$ cat config.mk
export PLATFORM = ihp-sg13g2
export DESIGN_NAME = sync_fifo_param
export DESIGN_NICKNAME = d
export VERILOG_FILES = /design/src/rtl/sync_fifo_param.sv
export SDC_FILE = /design/constraint.sdc
export NUM_CORES = 1
export LEC_CHECK = 0
export ABC_AREA = 0
export BUFFER_PORTS_ARGS = -buffer_cell sg13g2_buf_2
export CAP_MARGIN = 10
export CELL_PAD_IN_SITES_DETAIL_PLACEMENT = 0
export CELL_PAD_IN_SITES_GLOBAL_PLACEMENT = 2
export CORE_ASPECT_RATIO = 0.7
export CORE_MARGIN = 20
export CORE_UTILIZATION = 47
export CTS_CLUSTER_DIAMETER = 200
export DETAILED_ROUTE_END_ITERATION = 7
export HOLD_SLACK_MARGIN = 0.03
export PLACE_DENSITY_LB_ADDON = 0.1
export SLEW_MARGIN = 20
export SYNTH_ARGS = -nofsm -noshare
export SYNTH_HDL_FRONTEND = slang
export SYNTH_SLANG_ARGS = --single-unit
$ cat constraint.sdc
create_clock -name clk -period 1.7 [get_ports clk]
set_clock_uncertainty 0.2 [all_clocks]
set_input_delay 0 -clock clk [delete_from_list [all_inputs] [get_ports clk]]
set_output_delay 0 -clock clk [all_outputs]
set_load 0.01 [all_outputs]
$ cat src/rtl/sync_fifo_param.sv
// sync_fifo_param: single-clock FIFO with selectable standard / first-word-
// fall-through read, registered occupancy count, almost-full / almost-empty
// thresholds, synchronous flush and overflow / underflow pulses.
// Optional statistics (peak_count, drop_count, stats_clr) are built only when
// the macro FIFO_STATS_EN is defined; otherwise those outputs are tied to 0.
module sync_fifo_param #(
    parameter int DATA_WIDTH = 32,
    parameter int ADDR_WIDTH = 4,
    parameter int FWFT       = 0,
    parameter int AF_THRESH  = (1 << ADDR_WIDTH) - 2,
    parameter int AE_THRESH  = 2
) (
    input  logic                  clk,
    input  logic                  rst,
    input  logic                  clear,
    input  logic [DATA_WIDTH-1:0] din,
    input  logic                  wr_en,
    output logic                  full,
    output logic                  almost_full,
    input  logic                  rd_en,
    output logic [DATA_WIDTH-1:0] dout,
    output logic                  valid,
    output logic                  empty,
    output logic                  almost_empty,
    output logic [ADDR_WIDTH:0]   count,
    output logic                  overflow,
    output logic                  underflow,
    output logic [ADDR_WIDTH:0]   peak_count,
    output logic [15:0]           drop_count,
    input  logic                  stats_clr
);

    localparam int                DEPTH     = 1 << ADDR_WIDTH;
    localparam bit                FWFT_MODE = (FWFT != 0);
    localparam logic [ADDR_WIDTH:0] CNT_ONE   = (ADDR_WIDTH + 1)'(1);
    localparam logic [ADDR_WIDTH:0] CNT_DEPTH = (ADDR_WIDTH + 1)'(DEPTH);
    localparam logic [ADDR_WIDTH:0] AF_LEVEL  = (ADDR_WIDTH + 1)'(AF_THRESH);
    localparam logic [ADDR_WIDTH:0] AE_LEVEL  = (ADDR_WIDTH + 1)'(AE_THRESH);

    // Thresholds outside 0..DEPTH would make a flag stuck or meaningless.
    generate
        if (AF_THRESH < 0 || AF_THRESH > DEPTH || AE_THRESH < 0 || AE_THRESH > DEPTH) begin : g_bad_thresh
            $error("sync_fifo_param: AF_THRESH/AE_THRESH must lie within 0..DEPTH");
        end
    endgenerate

    logic [DATA_WIDTH-1:0] mem [DEPTH];
    logic [ADDR_WIDTH:0]   wr_ptr;
    logic [ADDR_WIDTH:0]   rd_ptr;
    logic [ADDR_WIDTH:0]   count_q;

    logic flush;         // rst or clear: return to the empty state
    logic mem_empty;     // storage array holds no word
    logic mem_rd;        // move the word at rd_ptr into the dout register
    logic pop;           // a word leaves the FIFO (count decrements)
    logic wr_accept;     // a word enters the FIFO (count increments)
    logic overflow_set;  // write attempted while full
    logic underflow_set; // read attempted with nothing to read

    assign flush     = rst || clear;
    assign mem_empty = (wr_ptr == rd_ptr);

    generate
        if (FWFT_MODE) begin : g_fwft
            // dout acts as a prefetch register for the head word; it is
            // refilled whenever it is vacant or being popped, so back-to-back
            // pops stream without bubbles. count includes the prefetched word,
            // so fullness is taken from count rather than from the pointers.
            assign full   = (count_q == CNT_DEPTH);
            assign empty  = !valid;
            assign pop    = rd_en && valid;
            assign mem_rd = !mem_empty && (!valid || rd_en);
        end else begin : g_std
            // Same index with opposite wrap bit means the pointers are a full
            // lap apart.
            assign full   = (wr_ptr[ADDR_WIDTH-1:0] == rd_ptr[ADDR_WIDTH-1:0]) &&
                            (wr_ptr[ADDR_WIDTH] != rd_ptr[ADDR_WIDTH]);
            assign empty  = mem_empty;
            assign pop    = rd_en && !mem_empty;
            assign mem_rd = pop;
        end
    endgenerate

    // A write into a full FIFO is refused even if a read frees a slot in the
    // same cycle; this keeps full a purely registered decision.
    assign wr_accept     = wr_en && !full && !flush;
    assign overflow_set  = wr_en && full;
    assign underflow_set = rd_en && empty;

    // Storage array write port.
    // NOTE: the data array has no reset; only pointers and flags define which
    // entries are meaningful, and leaving it unreset lets it map to RAM.
    always_ff @(posedge clk) begin
        if (wr_accept) begin
            mem[wr_ptr[ADDR_WIDTH-1:0]] <= din;
        end
    end

    // Pointers, occupancy, read data register and status pulses.
    // NOTE: every register here uses <= so all updates see the pre-edge values
    // of full/empty/count regardless of statement order.
    always_ff @(posedge clk) begin
        if (flush) begin
            wr_ptr    <= '0;
            rd_ptr    <= '0;
            count_q   <= '0;
            dout      <= '0;
            valid     <= 1'b0;
            overflow  <= 1'b0;
            underflow <= 1'b0;
        end else begin
            if (wr_accept) begin
                wr_ptr <= wr_ptr + CNT_ONE;
            end
            if (mem_rd) begin
                rd_ptr <= rd_ptr + CNT_ONE;
                dout   <= mem[rd_ptr[ADDR_WIDTH-1:0]];
            end
            case ({wr_accept, pop})
                2'b10:   count_q <= count_q + CNT_ONE;
                2'b01:   count_q <= count_q - CNT_ONE;
                default: count_q <= count_q;
            endcase
            if (FWFT_MODE) begin
                valid <= mem_rd || (valid && !rd_en);
            end else begin
                valid <= mem_rd;
            end
            overflow  <= overflow_set;
            underflow <= underflow_set;
        end
    end

    assign count        = count_q;
    assign almost_full  = (count_q >= AF_LEVEL);
    assign almost_empty = (count_q <= AE_LEVEL);

`ifdef FIFO_STATS_EN
    logic [ADDR_WIDTH:0] peak_q;
    logic [15:0]         drop_q;

    // High-water mark and saturating rejected-write counter; clear leaves them.
    always_ff @(posedge clk) begin
        if (rst || stats_clr) begin
            peak_q <= '0;
            drop_q <= '0;
        end else begin
            if (count_q > peak_q) begin
                peak_q <= count_q;
            end
            if (overflow_set && !clear && drop_q != 16'hFFFF) begin
                drop_q <= drop_q + 16'd1;
            end
        end
    end

    assign peak_count = peak_q;
    assign drop_count = drop_q;
`else
    logic stats_clr_unused;
    assign stats_clr_unused = stats_clr;
    assign peak_count       = '0;
    assign drop_count       = '0;
`endif

endmodule
Word-level counts from Yosys, hierarchy flattened
Memories as Yosys holds them, arrays and structs flattened. A register that Yosys moved wholly into a read port is not among the register bits.
Index checks and enable logic that the tools add are counted.
{"block": "totals", "ff_bits": 18, "latch_bits": 0, "mem_bits_rw": 512, "romBits": 0, "word_cells": 32, "memories": 1}
{"name": "mem", "depth": 16, "word_bits": 32, "read_ports": 1, "rd_clocked_by_memory_dff": 1, "write_ports": 1, "line_no": "47", "source": "logic [DATA_WIDTH-1:0] mem [DEPTH];"}
{"block": "classes", "n_addsub": 4, "n_mul": 0, "div": 0, "n_lt_le_gt_ge": 2, "n_eq_ne": 5, "n_shift": 0, "mux": 3, "bitwise": 0, "reduce_logical": 11}
{"op": "$add A5 B1 Y5 const B", "n": 3}
{"op": "$pmux W5 S2", "n": 1}
{"op": "$logic_and A1 B1 Y1", "n": 6}
{"op": "$eq A5 B5 Y1", "n": 1}
{"op": "$ge A5 B4 Y1 const B", "n": 1}
{"op": "$le A5 B2 Y1 const B", "n": 1}
{"op": "$sub A5 B1 Y5 const B", "n": 1}
{"op": "$eq A4 B4 Y1", "n": 1}
{"op": "$logic_not A1 Y1", "n": 3}
{"op": "$eq A2 B1 Y1 const B", "n": 1}
{"op": "$eq A2 B2 Y1 const B", "n": 1}
{"op": "$mux W1", "n": 2}
{"op": "$reduce_bool A2 Y1", "n": 1}
{"op": "$logic_or A1 B1 Y1", "n": 1}
{"op": "$ne A1 B1 Y1", "n": 1}

Longest topological paths before layout
Gate-level depths: netlist of run 1.
{"block": "depth", "word_depth": 7, "ltp_mapped": 10, "ltp_nobuf": 5}

Worst setup path before layout of run 1
No wires, ideal clock.
{"block": "synth_timing", "path_type": "register to register", "startpoint": "register wr_ptr[0]", "endpoint": "register count_q[4] (netlist: count[4])", "setup_ns": 0.122, "arrival_ns": 1.237, "t_required_ns": 1.378, "slack_ns": 0.141, "path_stages_with_launch": 9, "period_less_slack_ns": 1.559, "path_cell_list": "dfrbpq_1 -> buf_8 -> xnor2_1 -> and4_2 -> buf_8 -> buf_4 -> mux2_1 -> a221oi_1 -> mux2_1"}
{"block": "synth_via", "elab_chain_cells": 7, "elab_cells_between_ends": 12, "cone_classes": "4 x eq/ne; 1 x mux; 7 x reduce/logical"}
{"item": "start: declaration", "line_no": "48", "source": "logic [ADDR_WIDTH:0] wr_ptr;"}
{"item": "start signal: assignment", "line_no": "113", "source": "wr_ptr <= wr_ptr + CNT_ONE;"}
{"item": "$eq A4 B4 Y1", "line_no": "76", "source": "assign full = (wr_ptr[ADDR_WIDTH-1:0] == rd_ptr[ADDR_WIDTH-1:0]) &&"}
{"item": "$logic_and A1 B1 Y1", "line_no": "76"}
{"item": "$logic_not A1 Y1", "line_no": "86", "source": "assign wr_accept = wr_en && !full && !flush;"}
{"item": "$logic_and A1 B1 Y1 (2 in a row)", "line_no": "86"}
{"item": "$eq A2 B1 Y1 / $eq A2 B2 Y1 (equally long branches)", "line_no": "119", "source": "case ({wr_accept, pop})"}
{"item": "$pmux W5 S2 / $reduce_bool A2 Y1 (equally long branches)"}
{"item": "end signal: assignment", "line_no": "120", "source": "2'b10: count_q <= count_q + CNT_ONE;"}
{"item": "end signal: assignment", "line_no": "121", "source": "2'b01: count_q <= count_q - CNT_ONE;"}
{"item": "end signal: assignment", "line_no": "122", "source": "default: count_q <= count_q;"}
{"item": "end: declaration", "line_no": "50", "source": "logic [ADDR_WIDTH:0] count_q;"}
Several ways; a longest one is shown, not always the timed one.
A chain may end at the register's enable or synchronous reset.

Worst setup path after layout of run 1
{"block": "layout_timing", "startpoint": "register rd_ptr[3]", "endpoint": "memory mem[4][22]"}
{"block": "layout_via", "elab_chain_cells": 7}
{"item": "start: declaration", "line_no": "49", "source": "logic [ADDR_WIDTH:0] rd_ptr;"}
{"item": "start signal: assignment", "line_no": "116", "source": "rd_ptr <= rd_ptr + CNT_ONE;"}
{"item": "$eq A4 B4 Y1", "line_no": "76"}
{"item": "$logic_and A1 B1 Y1", "line_no": "76"}
{"item": "$logic_not A1 Y1", "line_no": "86"}
{"item": "$logic_and A1 B1 Y1 (2 in a row)", "line_no": "86"}
{"item": "$mux W1", "line_no": "94", "source": "if (wr_accept) begin"}
{"item": "$mux W1 (not written as such)", "line_no": "95", "source": "mem[wr_ptr[ADDR_WIDTH-1:0]] <= din;"}
{"item": "end: declaration", "line_no": "47"}
Every way passes these cells.

==> results of run 1 <==
[worst min-delay path by stage]
stage	to	slack, ns	depth (start not counted)
floorplan	overflow$_SDFF_PP0_	-0.03	3
CTS	mem[9][11]$_DFFE_PP_	0.04	3
global placement	mem[3][26]$_DFFE_PP_	0.003	2
detailed placement	mem[3][26]$_DFFE_PP_	0.005	2
finish	mem[8][11]$_DFFE_PP_	0.08	3
global route	mem[11][23]$_DFFE_PP_	0.05	3
[what timing repair did]
action	CTS	global route
hold endpoints to repair	549	0
hold buffers	62	0
endpoints found under the setup margin	16	258
pin swaps	0	4
gates resized for setup	17	30
setup buffers	0	23
[critical path, stage by stage (launching register included)]
cell and delay, ns:
dfrbpq_1 0.18, xnor2_1 0.12, and4_2 0.14, a21oi_2 0.12
buf_1 0.12, and3_2 0.21, buf_2 0.13, buf_8 0.11
mux2_1 0.16
[metrics by stage]
stage               area [um^2]  utilization (%)  cells  total power [uW]
floorplan                 52390                -   2339             19160
global placement          53670            53.08   2476             19400
detailed placement        53670            53.08   2476             19410
CTS                       59180            58.54   2636             31960
global route              59620            58.97   2659             32570
finish                    59620            58.97   2659             31910
[flip-flops by register name, summed over array words and instances, names as in the netlist]
signal	flops
overflow	1
mem	512
valid	1
count	5
rd_ptr	5
underflow	1
dout	32
wr_ptr	5
[synth_stat cells]
library cell / count
nand3_1: 11
and2_1: 7
and3_1: 2
o21ai_1: 36
nand3b_1: 1
tiehi: 1
buf_2: 18
nand2_2: 1
nand2b_1: 4
nand2_1: 76
buf_4: 11
nor3_1: 4
or2_1: 2
a21o_1: 1
a221oi_1: 3
nor4_1: 1
a22oi_1: 65
mux4_1: 128
xor2_1: 1
inv_1: 40
a21oi_1: 11
nand4_1: 4
or3_1: 2
nor2b_2: 2
buf_1: 128
tielo: 1
nor2_1: 23
and4_2: 1
mux2_1: 519
and3_2: 6
xnor2_1: 10
a21oi_2: 1
buf_8: 43
nor2b_1: 5
buf_16: 27
dfrbpq_1: 562
[power breakdown]
| group | total [uW] | switching [uW] | internal, uW |
|---|---|---|---|
| sequential | 18300 | 91.7 | 18200 |
| combinational | 1040 | 526 | 511 |
| clock | 12500 | 4170 | 8360 |
| total | 31900 | 4780 | 27100 |
[metal layers]
layer,wire length (um),vias up,part of all wire [%],global-route usage [%]
Metal2,44610,7003,48,19.61
Metal1,-,8112,-,-
Metal4,620,2,0.67,0.06165
Metal3,47000,88,51,17.16
Metal5,72,-,0.078,0
[layout make-up]
| class | count | share of cell area, % |
|---|---|---|
| Clock buffer | 98 | 7.457 |
| Inverter | 40 | 0.3652 |
| Sequential cell | 562 | 46.18 |
| Multi-Input combinational cell | 927 | 28.40 |
| Timing Repair Buffer | 449 | 10.50 |
| Tie cell | 583 | 7.097 |
[cell families after synthesis]
group                  after synthesis  share of synthesized area [%]
multiplexers                       647                          29.67
AND/OR/NAND/NOR                    152                          2.625
XOR/XNOR                            11                         0.3314
other                                2                        0.03013
flip-flops                         562                          57.15
AO/OA/AOI/OAI                      117                          2.496
buffers and inverters              267                          7.698
[cells in the final DEF (no fill, tap or decap), types with 3 or more instances in the layout]
cell,count
a21oi_1,10
a221oi_1,3
a22oi_1,65
and2_1,7
and3_2,6
buf_1,127
buf_16,113
buf_2,119
buf_4,45
buf_8,81
dfrbpq_1,562
dlygate4sd3_1,62
inv_1,40
mux2_1,519
mux4_1,128
nand2_1,76
nand2b_1,4
nand3_1,11
nand4_1,4
nor2_1,23
nor2b_1,4
nor2b_2,3
nor3_1,4
o21ai_1,36
tiehi,562
tielo,21
xnor2_1,10
==> reports/results.txt, run 1 <==
Worst Setup EP: mem[4][22]$_DFFE_PP_
LEAKAGE: 3.064 uW
Worst-path clk slew: 0.02 ns
Area of the multi-input gates: 0.01693 mm^2
Fill cells: 4835
Crit path launch: rd_ptr[3]$_SDFFE_PP0P_
Largest cells by area after synthesis: dfrbpq_1 (57%), mux2_1 (20%), mux4_1 (10%)
Critical path class: flip-flop to flip-flop
CP endpoint kind: flip-flop
Fmax: 616.7 MHz
Synth Warn #: 1
Total track usage: 9.166%
FF/Latch Area: 0.02753 mm^2
Number of global-route vias before repair: 17300
Remaining global-route overflow: 0
Worst path arrival time: 1.63 ns
Area delta synth->final: 23.74%
Well Taps: 0
Initial antenna violation count: 0
Placed wire-length estimate: 67060 um
Worst r2r dst: mem[4][22]$_DFFE_PP_
Chip width: 422.7 um
Worst path required time: 1.71 ns
Core ar.: 0.1011 mm^2
Max-fanout violation count: 1
Reg2Reg Setup Slack: 0.08 ns
Avg Cell Area, Syn: 27.40 um^2
Row cnt: 70
Status: finished with violations
Pwr Density: 535.2 mW/mm^2
Die height: 307.9 um
Post-synthesis cell type count: 36
Setup Viol. Count Final: 0
H-tree Lvls: 4
Vias: 15210
DR DRC count: 0
Final WS setup: 0.07837 ns
TNS Setup: 0 ns
Share of layout cells above drive strength 1: 13.95%
Worst IR drop on VDD: 10.09 mV
Crit start category: flip-flop
Post-synth top area share: 57.15%
CTS buffer count: 88
Critical R2R Launch: rd_ptr[3]$_SDFFE_PP0P_
Hold Path Origin: din[11]
Clock Path Buffers: 3
Slew headroom: 85.37%
Port buffer count: 80
Largest net degree at the start of global routing: 17
Failing checks: max-fanout violations
Pre-antenna DRT Iters: 4
Final period util: 95.39%
Max Cap Viol: 0
Synth area leader: dfrbpq_1
Initial Util: 47.65%
I/O pins: 103
Syn Inst Count: 1758
CP max FO: 8
Min-Delay Path Class: input port to flip-flop
Die footprint: 0.1301 mm^2
Vias per cell: 5.718
Worst hold slack: 0.08064 ns
Clock Sinks: 562
Worst slew pin tran: 0.3668 ns
# nets final: 2689
Global-route wire length before repair: 136300 um
Count of final hold-check violations: 0
Post-synthesis cell area: 0.04818 mm^2
Post-route ant nets: 0
Routed len/inst: 34.71 um
Root buffer cell: buf_16
Synthesis-stage register bit count: 562
Slew Viols, Final: 0
GP Congestion: 0.4653
DP Worst Slack: -0.1193 ns
WL final: 92300 um
TritonCTS clock tree: done
Clock latency on the worst-skew pair: 0.33 ns
Antenna cells: 0
Tmin final: 1.622 ns
DRT iter0 DRCs: 454
Reg2reg path depth: 8
Sequential area share after synthesis: 57.15%
Note: power is estimated with default switching activity, not from simulation.
==> run 2: changes to the inputs <==
--- a/config.mk
+++ b/config.mk
@@ -10,7 +10,7 @@
 export CAP_MARGIN = 10
 export CELL_PAD_IN_SITES_DETAIL_PLACEMENT = 0
 export CELL_PAD_IN_SITES_GLOBAL_PLACEMENT = 2
-export CORE_ASPECT_RATIO = 0.7
+export CORE_ASPECT_RATIO = 1.75
 export CORE_MARGIN = 20
 export CORE_UTILIZATION = 47
 export CTS_CLUSTER_DIAMETER = 200
==> run 2 against run 1 <==
Against the previous run: the run still ends with max-fanout violations unresolved; clock power about the same; count of clock-buffer cells in the layout unchanged; worst hold slack improved by 0.0049 ns; power decreased by 0.23%; largest cell class unchanged; sequential power about the same; worst setup slack got worse by 0.027 ns.
==> reports/results.txt, run 2 (synthesis results as in run 1) <==
Status: finished with violations
Failing checks: max-fanout violations
Max-fanout violation count: 1 (unchanged)
Initial Util: 47.56% (-0.096 points)
Crit start category: flip-flop
Worst path arrival time: 1.65 ns (+0.02 ns)
Fmax: 606.7 MHz (-1.6%)
Antenna cells: 0 (unchanged)
Final period util: 96.95% (+1.6 points)
Total track usage: 9.184% (+0.017 points)
Tmin final: 1.648 ns (+0.02656 ns)
Share of layout cells above drive strength 1: 13.89% (-0.060 points)
Unrepaired setup endpoints after global routing: true
Pwr Density: 537.4 mW/mm^2 (+0.41%)
CP endpoint kind: flip-flop
Vias per cell: 5.795 (+1.3%)
Post-route ant nets: 0 (unchanged)
Slew headroom: 89.31% (+3.9 points)
Commonest non-fill, non-tap cell in the layout: tiehi
Core ar.: 0.1013 mm^2 (+0.20%)
Clock latency on the worst-skew pair: 0.33 ns (about the same)
Min-Delay Path Class: input port to flip-flop
Well Taps: 0 (unchanged)
Worst-path clk slew: 0.03 ns (about the same)
Root buffer cell: buf_16
Chip width: 282.0 um (-33%)
Remaining global-route overflow: 0 (unchanged)
TritonCTS clock tree: done
Pre-antenna DRT Iters: 4 (unchanged)
Vias: 15390 (+1.2%)
H-tree Lvls: 4 (unchanged)
Worst path required time: 1.71 ns (about the same)
Number of global-route vias before repair: 16910 (-2.3%)
Area of the multi-input gates: 0.01694 mm^2 (about the same)
Area delta synth->final: 22.94%
Row cnt: 111 (+59%)
GP Congestion: 0.5092 (+9.4%)
Post-Layout Cell Count: 2656 (-0.11%)
Count of final hold-check violations: 0 (unchanged)
# nets final: 2686 (-0.11%)
FF/Latch Area: 0.02753 mm^2 (about the same)
Max Cap Viol: 0 (unchanged)
Setup Viol. Count Final: 0 (unchanged)
Routed len/inst: 34.51 um (-0.59%)
I/O pins: 103 (unchanged)
Max reg flops: 512 (unchanged)
Die footprint: 0.1307 mm^2 (+0.46%)
Worst IR drop on VDD: 7.758 mV (-23%)
Initial antenna violation count: 0 (unchanged)
LEAKAGE: 3.084 uW (+0.65%)
Worst slew pin tran: 0.2681 ns (-0.09872 ns)
Placed cell count: 2486 (+0.40%)
Worst hold slack: 0.08552 ns (+0.004883 ns)
TNS Setup: 0 ns (unchanged)
DR DRC count: 0 (unchanged)
Most frequent cells in the layout: tiehi (562), dfrbpq_1 (561), mux2_1 (519)
Clock Path Buffers: 3 (unchanged)
Critical path class: flip-flop to flip-flop
WL final: 91660 um (-0.70%)
Clock Sinks: 562 (unchanged)
DRT iter0 DRCs: 595 (+31%)
Port buffer count: 80 (unchanged)
Placed wire-length estimate: 67970 um (+1.4%)
Global-route wire length before repair: 135600 um (-0.55%)
CP max FO: 8 (unchanged)
CTS buffer count: 88 (unchanged)
Die height: 463.5 um (+51%)
Fill cells: 4917 (+1.7%)
Total power draw: 31830 uW (-0.23%)
Largest net degree at the start of global routing: 17 (unchanged)
Slew Viols, Final: 0 (unchanged)
==> run 2: cell count changes in the layout (fill, tap and decap cells not counted), sizes merged <==
cell         change
dlygate4sd3      -3
==> run 2: routing by layer <==
layer | wire, um | track usage (%) | part of all wire, %
Metal5 | 0 | 0 | 0
Metal4 | 1492 | 0.1049 | 1.6
Metal3 | 35940 | 12.94 | 39
Metal2 | 54220 | 25.00 | 59
==> run 2: final timing paths <==
check | slack (ns) | depth (start not counted) | startpoint | end
worst min register to register | 0.09 | 2 | dout[18]$_SDFFE_PP0P_ | dout[18]$_SDFFE_PP0P_
worst min-delay path | 0.09 | 3 | din[29] | mem[4][29]$_DFFE_PP_
worst max-delay path | 0.05 | 8 | wr_ptr[0]$_SDFFE_PP0P_ | mem[0][22]$_DFFE_PP_
worst max register to register | 0.05 | 8 | wr_ptr[0]$_SDFFE_PP0P_ | mem[0][22]$_DFFE_PP_
==> run 2: final cells by class <==
type | count | share of cell area [%]
clock buffer | 98 | 7.505
inverter | 40 | 0.3676
multi-input combinational | 927 | 28.60
sequential | 562 | 46.48
tie | 583 | 7.144
timing repair buffer | 446 | 9.894
==> run 2: where the power goes <==
part	switching [uW]	internal (uW)	total [uW]
Sequential	88.9	18200	18300
Combinational	514	508	1020
Clock	4110	8360	12500
Total	4710	27100	31800
==> run 2: worst max-delay path: stages, from the launching register on <==
cell and delay [ns]:
dfrbpq_1 0.20, xnor2_1 0.13, and4_2 0.25, a21oi_2 0.12, buf_8 0.11, nand3_1 0.08, buf_8 0.14, buf_1 0.13
mux2_1 0.17
==> run 2: timing repair <==
item	CTS	global route
resized for setup	2	43
hold endpoints to repair	525	1
hold buffers	58	1
endpoints found under the setup margin	2	317
pin swaps	1	7
setup buffers	0	13
==> run 2: stage by stage <==
step	area (um^2)	util, %	worst slack [ns]
after floorplan	52390	-	0.1412
after global placement	53470	52.78	-0.03714
after detailed placement	53470	52.78	-0.03320
after CTS	58870	58.11	0.001139
after global routing	59230	58.47	-0.04535
final	59230	58.47	0.05181
==> run 3: changes to the inputs <==
--- a/config.mk
+++ b/config.mk
@@ -6,7 +6,7 @@
 export NUM_CORES = 1
 export LEC_CHECK = 0
 export ABC_AREA = 0
-export BUFFER_PORTS_ARGS = -buffer_cell sg13g2_buf_2
+export BUFFER_PORTS_ARGS = -buffer_cell sg13g2_buf_1
 export CAP_MARGIN = 10
 export CELL_PAD_IN_SITES_DETAIL_PLACEMENT = 0
 export CELL_PAD_IN_SITES_GLOBAL_PLACEMENT = 2
==> run 3 against run 2 <==
Against the previous run: the run still ends with max-fanout violations unresolved; critical path depth is 1 higher; worst hold slack lost 0.00075 ns; sequential power about the same; power down 0.12%; critical path type unchanged.
==> reports/results.txt, run 3 (synthesis results as in run 1) <==
Pwr Density: 534.4 mW/mm^2 (-0.57%)
Max reg flops: 512 (unchanged)
Unrepaired setup endpoints after global routing: true
Core ar.: 0.1013 mm^2 (unchanged)
TritonCTS clock tree: done
Worst Setup EP: mem[2][23]$_DFFE_PP_
Setup Viol. Count Final: 0 (unchanged)
Design area: 0.05950 mm^2 (+0.45%)
Global-route wire length before repair: 135500 um (about the same)
Reg2reg path depth: 9 (+1)
Antenna cells: 0 (unchanged)
Area delta synth->final: 23.49%
Largest net degree at the start of global routing: 17 (unchanged)
Initial Util: 47.56% (unchanged)
Placed Area: 0.05359 mm^2 (+0.23%)
Clock Sinks: 562 (unchanged)
Pre-antenna DRT Iters: 4 (unchanged)
Reg2Reg Setup Slack: 0.02 ns (-0.03 ns)
Worst-path clk slew: 0.03 ns (about the same)
Total track usage: 9.121% (-0.062 points)
Fmax: 594.8 MHz (-2.0%)
Post-route ant nets: 0 (unchanged)
Row cnt: 111 (unchanged)
GP Congestion: 0.5155 (+1.2%)
DRT iter0 DRCs: 588 (-1.2%)
Vias: 15280 (-0.75%)
Slew Viols, Final: 0 (unchanged)
WL final: 90850 um (-0.89%)
Slew headroom: 88.25% (-1.1 points)
Port buffer count: 80 (unchanged)
Routed len/inst: 34.24 um (-0.77%)
Crit path launch: rd_ptr[3]$_SDFFE_PP0P_
CP max stage delay: 0.19 ns (-0.06 ns)
Commonest non-fill, non-tap cell in the layout: tiehi
H-tree Lvls: 4 (unchanged)
Crit-path cells: xnor2_1 -> and4_2 -> a21oi_2 -> buf_8 -> buf_8 -> and3_2 -> buf_8 -> buf_16 -> mux2_1
Die footprint: 0.1307 mm^2 (unchanged)
Worst path required time: 1.70 ns (about the same)
Fill cells: 4890 (-0.55%)
CP max stage cell: dfrbpq_2
Initial antenna violation count: 0 (unchanged)
Remaining global-route overflow: 0 (unchanged)
Worst path arrival time: 1.68 ns (+0.03 ns)
LEAKAGE: 3.077 uW (-0.23%)
Placed wire-length estimate: 67790 um (-0.26%)
Util after Layout: 58.73% (+0.26 points)
Worst hold slack: 0.08477 ns (-0.0007534 ns)
CP max FO: 8 (unchanged)
Share of layout cells above drive strength 1: 10.48% (-3.4 points)
TNS Setup: 0 ns (unchanged)
Count of final hold-check violations: 0 (unchanged)
Worst r2r dst: mem[2][23]$_DFFE_PP_
Tmin final: 1.681 ns (+0.03317 ns)
Critical R2R Launch: rd_ptr[3]$_SDFFE_PP0P_
Failing checks: max-fanout violations
Worst IR drop on VDD: 10.76 mV (+39%)
Number of global-route vias before repair: 16970 (+0.35%)
Vias per cell: 5.758 (-0.63%)
Die height: 463.5 um (unchanged)
CP delay by family, top: buffers and inverters
I/O pins: 103 (unchanged)
Clock Path Buffers: 3 (unchanged)
Crit start category: flip-flop
WP buf/inv: 4 (+1)
Max Cap Viol: 0 (unchanged)
Status: finished with violations
Critical path class: flip-flop to flip-flop
Max-fanout violation count: 1 (unchanged)
Min-Delay Path Class: input port to flip-flop
Total power draw: 31790 uW (-0.12%)
CP most frequent cell: buf_8
Root buffer cell: buf_16
CP endpoint kind: flip-flop
Final period util: 98.90% (+2.0 points)
# nets final: 2683 (-0.11%)
Most frequent cells in the layout: tiehi (562), dfrbpq_1 (559), mux2_1 (519)
CTS buffer count: 88 (unchanged)
Worst slew pin tran: 0.2946 ns (+0.02647 ns)
Chip width: 282.0 um (unchanged)
Clock latency on the worst-skew pair: 0.34 ns (about the same)
DR DRC count: 0 (unchanged)
Levels on crit path: 9 (+1)
Well Taps: 0 (unchanged)
==> run 3: changes by cell type in the layout (fill, tap and decap cells not counted), moves of 8 or more <==
cell | before | now
buf_16 | 108 | 125
dlygate4sd3_1 | 59 | 51
buf_4 | 43 | 25
buf_1 | 133 | 227
buf_2 | 130 | 41
==> run 3: timing repair <==
| item | in CTS | in global routing |
|---|---|---|
| endpoints found under the setup margin | 27 | 216 |
| hold buffers | 47 | 4 |
| resized for setup | 9 | 40 |
| setup buffers | 1 | 20 |
| pin swaps | 1 | 4 |
| hold endpoints to repair | 491 | 11 |
==> run 3: cell type report <==
cell class                      count  area [um^2]  share of cell area, %
Tie cell                          583         4231                  7.112
Inverter                           40        217.7                 0.3660
Timing Repair Buffer              443         6138                  10.32
Multi-Input combinational cell    927        16930                  28.45
Clock buffer                       98         4445                  7.472
Sequential cell                   562        27540                  46.28
==> run 3: where the power goes <==
group | total, uW | switching [uW] | internal (uW)
Combinational | 1010 | 513 | 493
Sequential | 18300 | 88.2 | 18200
Clock | 12500 | 4090 | 8360
Total | 31800 | 4690 | 27100
==> run 3: how the worst min path moves through the flow <==
| stage | from | endpoint | slack [ns] | cells past startpoint |
|---|---|---|---|---|
| 6_report | din[5] | mem[8][5]$_DFFE_PP_ | 0.08 | 3 |
| 5_1_grt | din[6] | mem[9][6]$_DFFE_PP_ | 0.03 | 3 |
| 4_1_cts | din[5] | mem[8][5]$_DFFE_PP_ | 0.03 | 3 |
| 3_5_place_dp | din[30] | mem[15][30]$_DFFE_PP_ | 0.009 | 2 |
| 3_3_place_gp | din[30] | mem[15][30]$_DFFE_PP_ | 0.004 | 2 |
| 2_1_floorplan | clear | overflow$_SDFF_PP0_ | -0.03 | 3 |
==> run 3: layer usage <==
layer | up-vias | routed length, um | GRT usage (%)
Metal5 | - | 0 | 0
Metal1 | 8123 | - | -
Metal2 | 7053 | 54600 | 24.74
Metal3 | 100 | 35670 | 13.00
Metal4 | 0 | 568 | 0
==> run 3: tightest hold or removal path, delay by kind of cell <==
family,cells,cell delay (ns)
buffers and inverters,2,0.45
multiplexers,1,0.10
==> run 3: through the flow <==
| stage | instances | setup slack, ns |
|---|---|---|
| finish | 2653 | 0.01864 |
| global route | 2653 | -0.04585 |
| CTS | 2629 | 0.0003235 |
| detailed placement | 2483 | -0.1668 |
| global placement | 2483 | -0.1501 |
| floorplan | 2339 | 0.1412 |
